<file path="src/rtl/memory_stage_if.sv">
// Data-memory request/ready bus between the memory stage (master) and the data memory (slave).
interface memory_stage_if;
  logic        mem_req;
  logic        mem_we;
  logic [15:0] mem_addr;
  logic [15:0] mem_wdata;
  logic [15:0] mem_rdata;
  logic        mem_ready;

  modport master (
    output mem_req, mem_we, mem_addr, mem_wdata,
    input  mem_rdata, mem_ready
  );

  modport slave (
    input  mem_req, mem_we, mem_addr, mem_wdata,
    output mem_rdata, mem_ready
  );
endinterface

</file>
<file path="src/rtl/memory_stage.sv">
// Memory stage: X/M register, variable-latency load/store with timeout, M/W register and writeback value.
// Stalls the front of the pipeline while a data-memory access is outstanding.
module memory_stage #(
  parameter int unsigned MAX_WAIT = 15
) (
  input  logic          clk,
  input  logic          rst,
  input  logic [15:0]   alu_out_x,
  input  logic [15:0]   store_data_x,
  input  logic [3:0]    rt_x,
  input  logic [3:0]    rd_x,
  input  logic          reg_write_x,
  input  logic          mem_read_x,
  input  logic          mem_write_x,
  input  logic          halt_x,
  input  logic          b_m2m,
  memory_stage_if.master mem,
  output logic          stall,
  output logic          mem_err,
  output logic [15:0]   alu_out_xm,
  output logic [3:0]    rt_xm,
  output logic [3:0]    rd_xm,
  output logic          reg_write_xm,
  output logic          mem_write_xm,
  output logic [3:0]    rd_mw,
  output logic          reg_write_mw,
  output logic          halt_mw,
  output logic [15:0]   writeback_data
);

  localparam logic [7:0] MAX_WAIT_C = 8'(MAX_WAIT);

  typedef enum logic [1:0] {
    S_IDLE = 2'd0,
    S_WAIT = 2'd1,
    S_DONE = 2'd2
  } state_e;

  typedef struct packed {
    logic [15:0] alu_out;
    logic [15:0] store_data;
    logic [3:0]  rt;
    logic [3:0]  rd;
    logic        reg_write;
    logic        mem_read;
    logic        mem_write;
    logic        halt;
  } xm_t;

  xm_t         xm_q, xm_d;
  state_e      state_q;
  logic [7:0]  cnt_q;
  logic        err_q;
  logic [3:0]  rd_mw_q;
  logic        reg_write_mw_q;
  logic        halt_mw_q;
  logic [15:0] data_mw_q, data_mw_d;

  logic access_xm;
  logic req;
  logic timeout;
  logic is_load;

  always_comb begin
    // NOTE: every always_comb output gets a default first so no path can infer a latch.
    xm_d            = '0;
    xm_d.alu_out    = alu_out_x;
    xm_d.store_data = store_data_x;
    xm_d.rt         = rt_x;
    xm_d.rd         = rd_x;
    xm_d.reg_write  = reg_write_x;
    xm_d.mem_read   = mem_read_x;
    xm_d.mem_write  = mem_write_x;
    xm_d.halt       = halt_x;
  end

  always_comb begin
    access_xm = xm_q.mem_read | xm_q.mem_write;
    req       = access_xm & (state_q != S_DONE);
    // A store wins when both read and write are flagged.
    is_load   = xm_q.mem_read & ~xm_q.mem_write;
    timeout   = req & (state_q == S_WAIT) & ~mem.mem_ready & (cnt_q == MAX_WAIT_C);
    stall     = req & ~mem.mem_ready & ~timeout;
    data_mw_d = is_load ? (timeout ? 16'h0000 : mem.mem_rdata) : xm_q.alu_out;
  end

  assign mem.mem_req   = req;
  assign mem.mem_we    = xm_q.mem_write;
  assign mem.mem_addr  = xm_q.alu_out;
  assign mem.mem_wdata = b_m2m ? data_mw_q : xm_q.store_data;

  // Access sequencer: counts wait cycles and raises the sticky timeout flag.
  always_ff @(posedge clk) begin
    // NOTE: sequential state is updated with non-blocking assignments only.
    if (rst) begin
      state_q <= S_IDLE;
      cnt_q   <= 8'd0;
      err_q   <= 1'b0;
    end else begin
      unique case (state_q)
        S_IDLE: begin
          if (req && !mem.mem_ready) begin
            state_q <= S_WAIT;
            cnt_q   <= 8'd1;
          end
        end
        S_WAIT: begin
          if (mem.mem_ready) begin
            state_q <= S_IDLE;
            cnt_q   <= 8'd0;
          end else if (timeout) begin
            state_q <= S_IDLE;
            cnt_q   <= 8'd0;
            err_q   <= 1'b1;
          end else begin
            cnt_q <= cnt_q + 8'd1;
          end
        end
        S_DONE: begin
          state_q <= S_IDLE;
          cnt_q   <= 8'd0;
        end
        default: begin
          state_q <= S_IDLE;
          cnt_q   <= 8'd0;
        end
      endcase
    end
  end

  always_ff @(posedge clk) begin
    if (rst) begin
      xm_q           <= '0;
      rd_mw_q        <= 4'd0;
      reg_write_mw_q <= 1'b0;
      halt_mw_q      <= 1'b0;
      data_mw_q      <= 16'h0000;
    end else begin
      if (!stall) begin
        xm_q <= xm_d;
      end
      // A stalled access sends a bubble downstream; rd and data simply hold.
      if (stall) begin
        reg_write_mw_q <= 1'b0;
        halt_mw_q      <= 1'b0;
      end else begin
        rd_mw_q        <= xm_q.rd;
        reg_write_mw_q <= xm_q.reg_write;
        halt_mw_q      <= xm_q.halt;
        data_mw_q      <= data_mw_d;
      end
    end
  end

  assign mem_err        = err_q;
  assign alu_out_xm     = xm_q.alu_out;
  assign rt_xm          = xm_q.rt;
  assign rd_xm          = xm_q.rd;
  assign reg_write_xm   = xm_q.reg_write;
  assign mem_write_xm   = xm_q.mem_write;
  assign rd_mw          = rd_mw_q;
  assign reg_write_mw   = reg_write_mw_q;
  assign halt_mw        = halt_mw_q;
  assign writeback_data = data_mw_q;

endmodule
</file>
<file path="src/flat_wrapper.sv">
// flat-port wrapper written by rule: the top's interface ports become plain ports
module memory_stage_flat 
#(
  parameter int unsigned MAX_WAIT = 15
)
  (clk, rst, alu_out_x, store_data_x, rt_x, rd_x, reg_write_x, mem_read_x, mem_write_x, halt_x, b_m2m, stall, mem_err, alu_out_xm, rt_xm, rd_xm, reg_write_xm, mem_write_xm, rd_mw, reg_write_mw, halt_mw, writeback_data, mem_mem_req, mem_mem_we, mem_mem_addr, mem_mem_wdata, mem_mem_rdata, mem_mem_ready);
  memory_stage_if mem_i ();
  input  logic clk;
  input  logic rst;
  input  logic [15:0] alu_out_x;
  input  logic [15:0] store_data_x;
  input  logic [3:0] rt_x;
  input  logic [3:0] rd_x;
  input  logic reg_write_x;
  input  logic mem_read_x;
  input  logic mem_write_x;
  input  logic halt_x;
  input  logic b_m2m;
  output logic stall;
  output logic mem_err;
  output logic [15:0] alu_out_xm;
  output logic [3:0] rt_xm;
  output logic [3:0] rd_xm;
  output logic reg_write_xm;
  output logic mem_write_xm;
  output logic [3:0] rd_mw;
  output logic reg_write_mw;
  output logic halt_mw;
  output logic [15:0] writeback_data;
  output wire logic [$bits(mem_i.mem_req)-1:0] mem_mem_req;
  output wire logic [$bits(mem_i.mem_we)-1:0] mem_mem_we;
  output wire logic [$bits(mem_i.mem_addr)-1:0] mem_mem_addr;
  output wire logic [$bits(mem_i.mem_wdata)-1:0] mem_mem_wdata;
  input wire logic [$bits(mem_i.mem_rdata)-1:0] mem_mem_rdata;
  input wire logic [$bits(mem_i.mem_ready)-1:0] mem_mem_ready;
  assign mem_mem_req = mem_i.mem_req;
  assign mem_mem_we = mem_i.mem_we;
  assign mem_mem_addr = mem_i.mem_addr;
  assign mem_mem_wdata = mem_i.mem_wdata;
  assign mem_i.mem_rdata = mem_mem_rdata;
  assign mem_i.mem_ready = mem_mem_ready;
  memory_stage #(.MAX_WAIT(MAX_WAIT)) u_core (.clk(clk), .rst(rst), .alu_out_x(alu_out_x), .store_data_x(store_data_x), .rt_x(rt_x), .rd_x(rd_x), .reg_write_x(reg_write_x), .mem_read_x(mem_read_x), .mem_write_x(mem_write_x), .halt_x(halt_x), .b_m2m(b_m2m), .mem(mem_i), .stall(stall), .mem_err(mem_err), .alu_out_xm(alu_out_xm), .rt_xm(rt_xm), .rd_xm(rd_xm), .reg_write_xm(reg_write_xm), .mem_write_xm(mem_write_xm), .rd_mw(rd_mw), .reg_write_mw(reg_write_mw), .halt_mw(halt_mw), .writeback_data(writeback_data));
endmodule
</file>
<file path="config.mk">
export PLATFORM = ihp-sg13g2
export DESIGN_NAME = memory_stage_flat
export DESIGN_NICKNAME = d
export VERILOG_FILES = /design/src/rtl/memory_stage_if.sv /design/src/rtl/memory_stage.sv /design/src/flat_wrapper.sv
export SDC_FILE = /design/constraint.sdc
export NUM_CORES = 1
export LEC_CHECK = 0
export BUFFER_PORTS_ARGS = -buffer_cell sg13g2_buf_4
export CORE_ASPECT_RATIO = 0.8
export CORE_UTILIZATION = 45
export DETAILED_ROUTE_END_ITERATION = 6
export GPL_ROUTABILITY_DRIVEN = 0
export PLACE_DENSITY = 0.74
export SYNTH_ARGS = -nofsm -noshare
export SYNTH_HDL_FRONTEND = slang
export SYNTH_SLANG_ARGS = --single-unit
</file>
<file path="constraint.sdc">
create_clock -name clk -period 1.2 [get_ports clk]
set_input_delay 0 -clock clk [delete_from_list [all_inputs] [get_ports clk]]
set_output_delay 0 -clock clk [all_outputs]
set_load 0.005 [all_outputs]
</file>
==> results of run 1 <==
## where the power goes
group / total (W) / internal (W) / switching (W)
clock: 0.00284 / 0.00200 / 0.000839
sequential: 0.00374 / 0.00363 / 0.000107
combinational: 0.00105 / 0.000610 / 0.000436
total: 0.00762 / 0.00624 / 0.00138
## critical path, stage by stage (launching register included)
cell and delay [ps]:
dfrbpq_2 190, and4_1 200, and4_2 210, buf_8 100, buf_8 70, buf_4 110, o21ai_1 80, a21oi_1 80
## routing by layer
layer | track usage, % | vias to the layer above | wire (um)
Metal5 | 0 | - | 5
Metal3 | 14.9 | 105 | 8990
Metal4 | 0.109 | 2 | 467
Metal2 | 26.1 | 2087 | 11800
Metal1 | - | 2356 | -
## final timing paths
check | start | end | slack (ps) | cells after the start
max | u_core.cnt_q[2]$_SDFFE_PP0P_ | u_core.xm_q[24]$_SDFFE_PP0N_ | 40 | 7
max reg2reg | u_core.cnt_q[2]$_SDFFE_PP0P_ | u_core.xm_q[24]$_SDFFE_PP0N_ | 40 | 7
min | rst | u_core.writeback_data[3]$_SDFFE_PP0N_ | 20 | 4
min reg2reg | u_core.xm_q[0]$_SDFFE_PP0N_ | u_core.halt_mw$_SDFF_PP0_ | 280 | 2
## flip-flops by register name, indices dropped and copies added (netlist names)
signal                 count
u_core.xm_q               18
u_core.mem_err             1
u_core.reg_write_mw        1
u_core.mem.mem_we          1
u_core.halt_mw             1
u_core.rd_xm               4
u_core.alu_out_xm         16
u_core.rt_xm               4
u_core.rd_mw               4
u_core.reg_write_xm        1
u_core.writeback_data     16
u_core.state_q             1
u_core.cnt_q               8
## area by class of cell
| class | count | area, um^2 | area share [%] |
|---|---|---|---|
| Clock buffer | 17 | 749 | 6.07 |
| Clock inverter | 4 | 21.8 | 0.176 |
| Inverter | 27 | 149 | 1.20 |
| Multi-Input combinational cell | 331 | 3460 | 28.0 |
| Sequential cell | 76 | 3720 | 30.2 |
| Tie cell | 76 | 552 | 4.47 |
| Timing Repair Buffer | 276 | 3690 | 29.9 |
## Yosys cell counts
master / count / area share, %
buf_1: 72 / 6.4
nor2_2: 3 / 0.40
buf_8: 7 / 2.0
nand3b_1: 33 / 5.1
o21ai_1: 68 / 7.5
nand4_1: 5 / 0.67
a21oi_1: 56 / 6.2
inv_1: 26 / 1.7
nor3_1: 7 / 0.78
nor2b_1: 2 / 0.22
nand2b_1: 17 / 1.9
or3_1: 1 / 0.16
buf_4: 1 / 0.18
a221oi_1: 16 / 2.8
nor4_1: 7 / 0.93
dfrbpq_1: 76 / 46
nand2_1: 5 / 0.44
nor2_1: 7 / 0.62
and4_1: 2 / 0.36
nand2_2: 2 / 0.27
or2_1: 17 / 1.9
mux2_1: 18 / 4.0
buf_16: 1 / 0.56
buf_2: 10 / 1.1
a21o_1: 16 / 2.5
nand3_1: 49 / 5.4
inv_2: 1 / 0.089
tiehi: 1 / 0.089
## per-stage QoR
stage	hold WS (ps)	util, %	setup TNS [ps]	std cells
after detailed placement	161	60.3	-1040	734
after global placement	166	60.3	0	733
final	18.0	70.1	0	807
after floorplan	116	-	0	601
after global routing	8.17	70.1	-49.2	807
after CTS	7.73	69.2	0	803
## timing repair
action | in CTS | in global routing
pin swaps | 3 | 10
endpoints found under the setup margin | 38 | 65
setup buffers | 2 | 3
hold buffers | 46 | 1
hold endpoints to repair | 47 | 1
gates resized for setup | 9 | 27
## kinds of logic (layout without fill, tap and decap cells)
| family | Yosys count | in the layout | share of synthesized area [%] |
|---|---|---|---|
| and+or+nand+nor | 157 | 157 | 19.2 |
| AOI/OAI and AO/OA | 156 | 156 | 19.1 |
| buffers and inverters | 118 | 324 | 12.1 |
| DFF | 76 | 76 | 45.6 |
| muxes | 18 | 18 | 4.00 |
| other | 1 | 76 | 0.0888 |
==> results.yml, run 1 <==
yosys:
  syn_inst: 526
  seq_area_frac_synth_pct: 45.6
  ys_seq_elements: 76
  yosys.cell_types.count: 28
  yosys_warnings: 1
  avgSynthCellArea_um2: 15.5
  synthesis.area_um2: 8170
sta:
  drv_slew: 0
  period_share_pct: 96.8
  finalHoldViolations: 0
  maxSlewHeadroom_pct: 87.4
  finalClockSkew_ps: 4.09
  fin_crit_ps: 1160
  setup_viol: 0
  drv_fanout: 1
  worstMarginPinSlew_ps: 317
  clock.fmax_mhz: 861
  rsz0062_at_grt: "true"
  fin_ws_ps: 38.1
clock_tree:
  clk_pin_slew_ps: 30
  cts_sinks: 76
  htreeDepth: 4
  numCtsBuffers: 17
  cts.path.max_buffers: 2
  clock_latency_ps: 290
  cts_tree: "done"
  root_buffer: "buf_8"
finish:
  num_antenna_cells: 0
  n_fill_cell: 793
  layout_commonest_cell: "buf_4"
  drive_gt1_share_pct: 25.4
  design_area_um2: 12300
  syn_to_final_growth_pct: 51.1
  num-nets-final: 869
  most-common-layout-cells: "156 x buf_4, 76 x tiehi, 75 x dfrbpq_1"
critical_path:
  worstPathArrival_ps: 1330
  crit_required_ps: 1370
  crit_path_start_kind: "flop"
  crit_fanout: 8
  critPathCaptureType: "flop"
  critical_path_class: "reg2reg"
power_and_ir_drop:
  power.leakage_nw: 446
  cellPowerDensity_nw_per_um2: 618
  p_total_w: 0.00762
  ir_drop_mv: 17.2
outcome:
  violations: "fanout limit"
  outcome: "finished with violations"
job:
  maxCapViolCount: 0
place:
  place_hpwl_um: 16300
  place_area_um2: 10600
  place_ws_ps: -136
  numPortBuffers: 147
route:
  route.detailed.drc: 0
  drt-pass1-iter-count: 4
  antenna_left: 0
  vias_per_cell: 5.64
  drtIter0Drc: 240
  wl_um: 21300
  wire_per_inst_um: 26.4
  num_vias: 4550
floorplanning:
  dieHeight_um: 156
  num_rows: 31
  dieArea_um2: 28900
  initial_core_util_pct: 46.4
  ios: 148
  n_tap_cell: 0
  dieWidth_um: 186
  core-area_um2: 17600
global_routing:
  overflow: 0
  grt_util_all_layers_pct: 9.96
  grt_antenna_before_repair: 0
  grt_pass1_wl_um: 32900
  first_global_vias: 4749
  grt_max_degree: 17
min_path:
  hp-class: "in2reg"
No activity file was read; power rests on OpenSTA's default activity.
==> inputs of run 2 (changes only) <==
--- a/config.mk
+++ b/config.mk
@@ -7,6 +7,7 @@
 export LEC_CHECK = 0
 export BUFFER_PORTS_ARGS = -buffer_cell sg13g2_buf_4
 export CORE_ASPECT_RATIO = 0.8
+export CORE_MARGIN = 20
 export CORE_UTILIZATION = 45
 export DETAILED_ROUTE_END_ITERATION = 6
 export GPL_ROUTABILITY_DRIVEN = 0
==> run 2 against run 1 <==
Compared with the run above: the flow still finishes with violations (fanout limit); sequential power about the same; wire length grew 0.45%; hold slack got worse by 3.2 ps; cell count rose by 0.99%.
==> results.yml, run 2 (same netlist as run 1, synthesis figures left out) <==
clock_tree:
  root_buffer: "buf_8"
  cts_sinks: 76
  cts.path.max_buffers: 2
  htreeDepth: 4
  numCtsBuffers: 17
  clock_latency_ps: 290
  cts_tree: "done"
  clk_pin_slew_ps: 30
finish:
  layout.area.seq_um2: 3720
  largest_reg_flops: 18
  design_area_um2: 12500
  layout_commonest_cell: "buf_4"
  largest-register: "u_core.xm_q"
  n_fill_cell: 789
  most-common-layout-cells: "155 x buf_4, 76 x tiehi, 75 x dfrbpq_1"
  num_antenna_cells: 0
  drive_gt1_share_pct: 25.3
  syn_to_final_growth_pct: 53.2
  num-nets-final: 877
  multi_input_area_um2: 3460
critical_path:
  crit_required_ps: 1350
  cp_cell_sequence: "and4_1 > and4_1 > buf_8 > buf_16 > buf_1 > o21ai_1 > a21oi_1"
  r2r_cells: 7
  slowest_delay_ps: 190
  crit_fanout: 8
  crit_slowest_cell: "dfrbpq_2"
  ff2ff_setup_slack_ps: 60
  worstPathArrival_ps: 1290
  cpMostUsedCell: "and4_1"
  crit_buf_inv: 3
  worstReg2RegStart: "u_core.cnt_q[2]$_SDFFE_PP0P_"
  cp_top_family: "simple AND/OR/NAND/NOR gates"
  crit_end: "u_core.alu_out_xm[4]$_SDFFE_PP0N_"
  crit_path_start_kind: "flop"
  rr_endpoint: "u_core.alu_out_xm[4]$_SDFFE_PP0N_"
  critical_path_class: "reg2reg"
  critPathCaptureType: "flop"
  startpoint: "u_core.cnt_q[2]$_SDFFE_PP0P_"
  crit_cells: 7
global_routing:
  overflow: 0
  first_global_vias: 4848
  grt_max_degree: 17
  grt_pass1_wl_um: 32800
  grt_util_all_layers_pct: 9.27
  grt_antenna_before_repair: 0
min_path:
  hp-class: "in2reg"
  min-delay-start: "mem_mem_rdata[7]"
floorplanning:
  dieArea_um2: 30600
  initial_core_util_pct: 46.4
  dieHeight_um: 161
  num_rows: 31
  ios: 148
  n_tap_cell: 0
  dieWidth_um: 191
  core-area_um2: 17600
job:
  maxCapViolCount: 0
power_and_ir_drop:
  cellPowerDensity_nw_per_um2: 609
  p_clk_share_pct: 37.3
  p_total_w: 0.00763
  p_int_w: 0.00624
  seq_power_share_pct: 49.0
  power.leakage_nw: 437
  p_switching_w: 0.00139
  pwr-share-comb_pct: 13.7
  ir_drop_mv: 12.8
  swShare_pct: 18.2
sta:
  setup_tns_ps: 0
  clock.fmax_mhz: 876
  maxSlewHeadroom_pct: 88.4
  fin_crit_ps: 1140
  finalClockSkew_ps: 4.76
  drv_fanout: 1
  finalHoldViolations: 0
  period_share_pct: 95.2
  worstMarginPinSlew_ps: 292
  drv_slew: 0
  setup_viol: 0
  holdWs_ps: 14.9
  fin_ws_ps: 58.0
place:
  numPortBuffers: 147
  place_area_um2: 10800
  place_hpwl_um: 16500
  place_ws_ps: -220
route:
  drt-pass1-iter-count: 4
  antenna_left: 0
  num_vias: 4527
  wl_metal3_um: 9360
  wl_metal2_um: 11700
  vias_per_cell: 5.55
  wire_per_inst_um: 26.3
  wl_metal4_um: 306
  drtIter0Drc: 269
  wl_um: 21400
  route.detailed.drc: 0
outcome:
  outcome: "finished with violations"
  violations: "fanout limit"
run 2: changes by cell type in the layout (fill, tap and decap cells not counted), sizes merged:
| cell | change |
|---|---|
| buf | +9 |
| dlygate4sd3 | -1 |
run 2: power by group through the flow:
stage                     Combinational (W)  Clock (W)  Sequential [W]
after global routing                0.00114    0.00298         0.00375
after detailed placement           0.000926          0         0.00376
after CTS                           0.00104    0.00288         0.00374
after floorplan                    0.000470          0         0.00372
final                               0.00105    0.00285         0.00374
after global placement             0.000910          0         0.00376
run 2: worst reg2reg max path, stage by stage (launching register included):
cell      delay [ps]
dfrbpq_2         190
and4_1           180
and4_1           190
buf_8            100
buf_16            80
buf_1             80
o21ai_1           70
a21oi_1          110
run 2: stage by stage:
| stage | instances | utilization (%) |
|---|---|---|
| after floorplan | 601 | - |
| after global routing | 815 | 71.1 |
| final | 815 | 71.1 |
| after CTS | 813 | 70.3 |
| after global placement | 742 | 61.1 |
| after detailed placement | 744 | 61.1 |
run 2: timing repair:
item                                   CTS  global route
setup endpoints to repair               52            45
pin swaps                                4             7
setup buffers                            2             3
hold buffers                            46             0
resized for setup                       15            18
endpoints found under the hold margin   46             0
run 2: final cells by class:
| class | count | area share [%] |
|---|---|---|
| Tie cell | 76 | 4.40 |
| Clock inverter | 4 | 0.174 |
| Inverter | 27 | 1.20 |
| Multi-Input combinational cell | 331 | 27.6 |
| Sequential cell | 76 | 29.7 |
| Timing Repair Buffer | 284 | 30.9 |
| Clock buffer | 17 | 5.98 |
run 2: worst min-delay path by stage:
stage / to / slack (ps) / cells after the start
2_1_floorplan: u_core.alu_out_xm[0]$_SDFFE_PP0N_ / 120 / 2
3_3_place_gp: u_core.mem.mem_we$_SDFFE_PP0N_ / 160 / 2
3_5_place_dp: u_core.mem.mem_we$_SDFFE_PP0N_ / 160 / 2
4_1_cts: u_core.writeback_data[11]$_SDFFE_PP0N_ / 2 / 4
5_1_grt: u_core.writeback_data[8]$_SDFFE_PP0N_ / 8 / 4
6_report: u_core.writeback_data[7]$_SDFFE_PP0N_ / 10 / 4
run 2: routing by layer:
layer	vias up	GRT usage [%]	share of wire [%]
Metal3	62	14.7	44
Metal5	-	0	0
Metal2	2082	23.2	55
Metal4	0	0.0583	1.4
Metal1	2383	-	-
==> inputs of run 3 (changes only) <==
--- a/config.mk
+++ b/config.mk
@@ -11,7 +11,7 @@
 export CORE_UTILIZATION = 45
 export DETAILED_ROUTE_END_ITERATION = 6
 export GPL_ROUTABILITY_DRIVEN = 0
-export PLACE_DENSITY = 0.74
+export PLACE_DENSITY = 0.7
 export SYNTH_ARGS = -nofsm -noshare
 export SYNTH_HDL_FRONTEND = slang
 export SYNTH_SLANG_ARGS = --single-unit
==> run 3 against run 2 <==
Compared with the run above: the flow still finishes with violations (fanout limit); critical path depth is the same; power up 0.29%; worst setup slack got worse by 1.2 ps; sequential power about the same; utilization increased by 0.39 points; global-route usage about the same; fmax down 0.11%; sequential share of layout area shrank 0.12 points; hold slack improved by 11 ps; non-clock buffer count stayed put; register-to-register slack hardly changed; highest routed layer is now Metal5.
==> results.yml, run 3 (same netlist as run 1, synthesis figures left out) <==
min_path:
  hp-class: "in2reg"
finish:
  largest_reg_flops: 18
  utilization_pct: 71.5
  most-common-layout-cells: "153 x buf_4, 76 x tiehi, 72 x dfrbpq_1"
  num-nets-final: 877
  layout_commonest_cell: "buf_4"
  drive_gt1_share_pct: 25.9
  num_antenna_cells: 0
  largest-register: "u_core.xm_q"
  syn_to_final_growth_pct: 54.1
critical_path:
  crit_required_ps: 1360
  critPathCaptureType: "flop"
  cp_top_family: "simple AND/OR/NAND/NOR gates"
  crit_path_start_kind: "flop"
  crit_fanout: 8
  cpMostUsedCell: "buf_8"
  crit_slowest_cell: "and4_2"
  critical_path_class: "reg2reg"
  cp_cell_sequence: "and4_1 > and4_2 > buf_8 > buf_8 > buf_16 > o21ai_1 > a21oi_1"
  worstPathArrival_ps: 1300
  slowest_delay_ps: 220
  crit_buf_inv: 3
route:
  route.detailed.drc: 0
  vias_per_cell: 5.56
  num_vias: 4528
  antenna_left: 0
  drt-pass1-iter-count: 4
  drtIter0Drc: 227
  wl_metal3_um: 9250
  wire_per_inst_um: 26.3
  wl_um: 21400
  wl_metal4_um: 688
  wl_metal2_um: 11400
place:
  numPortBuffers: 147
  place_ws_ps: -58.8
  place_hpwl_um: 16400
outcome:
  outcome: "finished with violations"
  violations: "fanout limit"
global_routing:
  overflow: 0
  grt_max_degree: 17
  grt_antenna_before_repair: 0
  grt_util_all_layers_pct: 9.31
  first_global_vias: 4774
  grt_pass1_wl_um: 32700
sta:
  fin_ws_ps: 56.8
  worstMarginPinSlew_ps: 271
  maxSlewHeadroom_pct: 89.2
  setup_viol: 0
  drv_slew: 0
  finalHoldViolations: 0
  fin_crit_ps: 1140
  period_share_pct: 95.3
  rsz0062_at_grt: "true"
  setup_tns_ps: 0
  finalClockSkew_ps: 9.83
  drv_fanout: 1
  clock.fmax_mhz: 875
clock_tree:
  cts.path.max_buffers: 2
  cts_tree: "done"
  clk_pin_slew_ps: 30
  htreeDepth: 4
  cts_sinks: 76
  numCtsBuffers: 17
  clock_latency_ps: 300
  root_buffer: "buf_8"
power_and_ir_drop:
  ir_drop_mv: 8.73
  cellPowerDensity_nw_per_um2: 608
  power.leakage_nw: 431
  p_total_w: 0.00765
floorplanning:
  core-area_um2: 17600
  dieHeight_um: 161
  ios: 148
  num_rows: 31
  initial_core_util_pct: 46.4
  n_tap_cell: 0
  dieArea_um2: 30600
  dieWidth_um: 191
job:
  maxCapViolCount: 0
[run 3: worst min-delay path: cells and delay by family]
| family | cells | cell delay (ps) |
|---|---|---|
| buffers and inverters | 2 | 210 |
| AND/OR/NAND/NOR | 1 | 70 |
[run 3: metal layers]
layer	track usage, %	share of wire [%]
Metal2	23.6	53
Metal3	14.5	43
Metal4	0.175	3.2
Metal5	0	0.079
[run 3: worst paths after layout]
kind                                start                                  to  slack [ps]  cells past startpoint
max          u_core.cnt_q[0]$_SDFFE_PP0P_  u_core.alu_out_xm[13]$_SDFFE_PP0N_          60                      7
min                         mem_mem_ready      u_core.state_q[0]$_SDFFE_PP0P_          30                      3
max reg2reg  u_core.cnt_q[0]$_SDFFE_PP0P_  u_core.alu_out_xm[13]$_SDFFE_PP0N_          60                      7
min reg2reg   u_core.xm_q[0]$_SDFFE_PP0N_           u_core.halt_mw$_SDFF_PP0_         280                      2
[run 3: what timing repair did]
action	4_1_cts	5_1_grt
setup buffers	4	7
hold buffers	46	0
resized for setup	2	27
pin swaps	4	14
endpoints found under the setup margin	50	62
endpoints found under the hold margin	47	0
[run 3: power breakdown]
group          internal (W)  switching [W]
registers           0.00363       0.000104
clock network       0.00200       0.000859
logic              0.000622       0.000434
[run 3: stage by stage]
step	instances	hold slack, ps	area (um^2)
detailed placement	737	186	10700
global route	815	12.7	12600
floorplan	601	116	8720
CTS	808	4.95	12300
global placement	737	179	10700
finish	815	25.4	12600
[run 3: layout make-up]
type / instances / area, um^2
Clock buffer: 17 / 749
Timing Repair Buffer: 284 / 3930
Clock inverter: 4 / 21.8
Multi-Input combinational cell: 331 / 3460
Tie cell: 76 / 552
Fill cell: 817 / 5010
Inverter: 27 / 149
Sequential cell: 76 / 3730
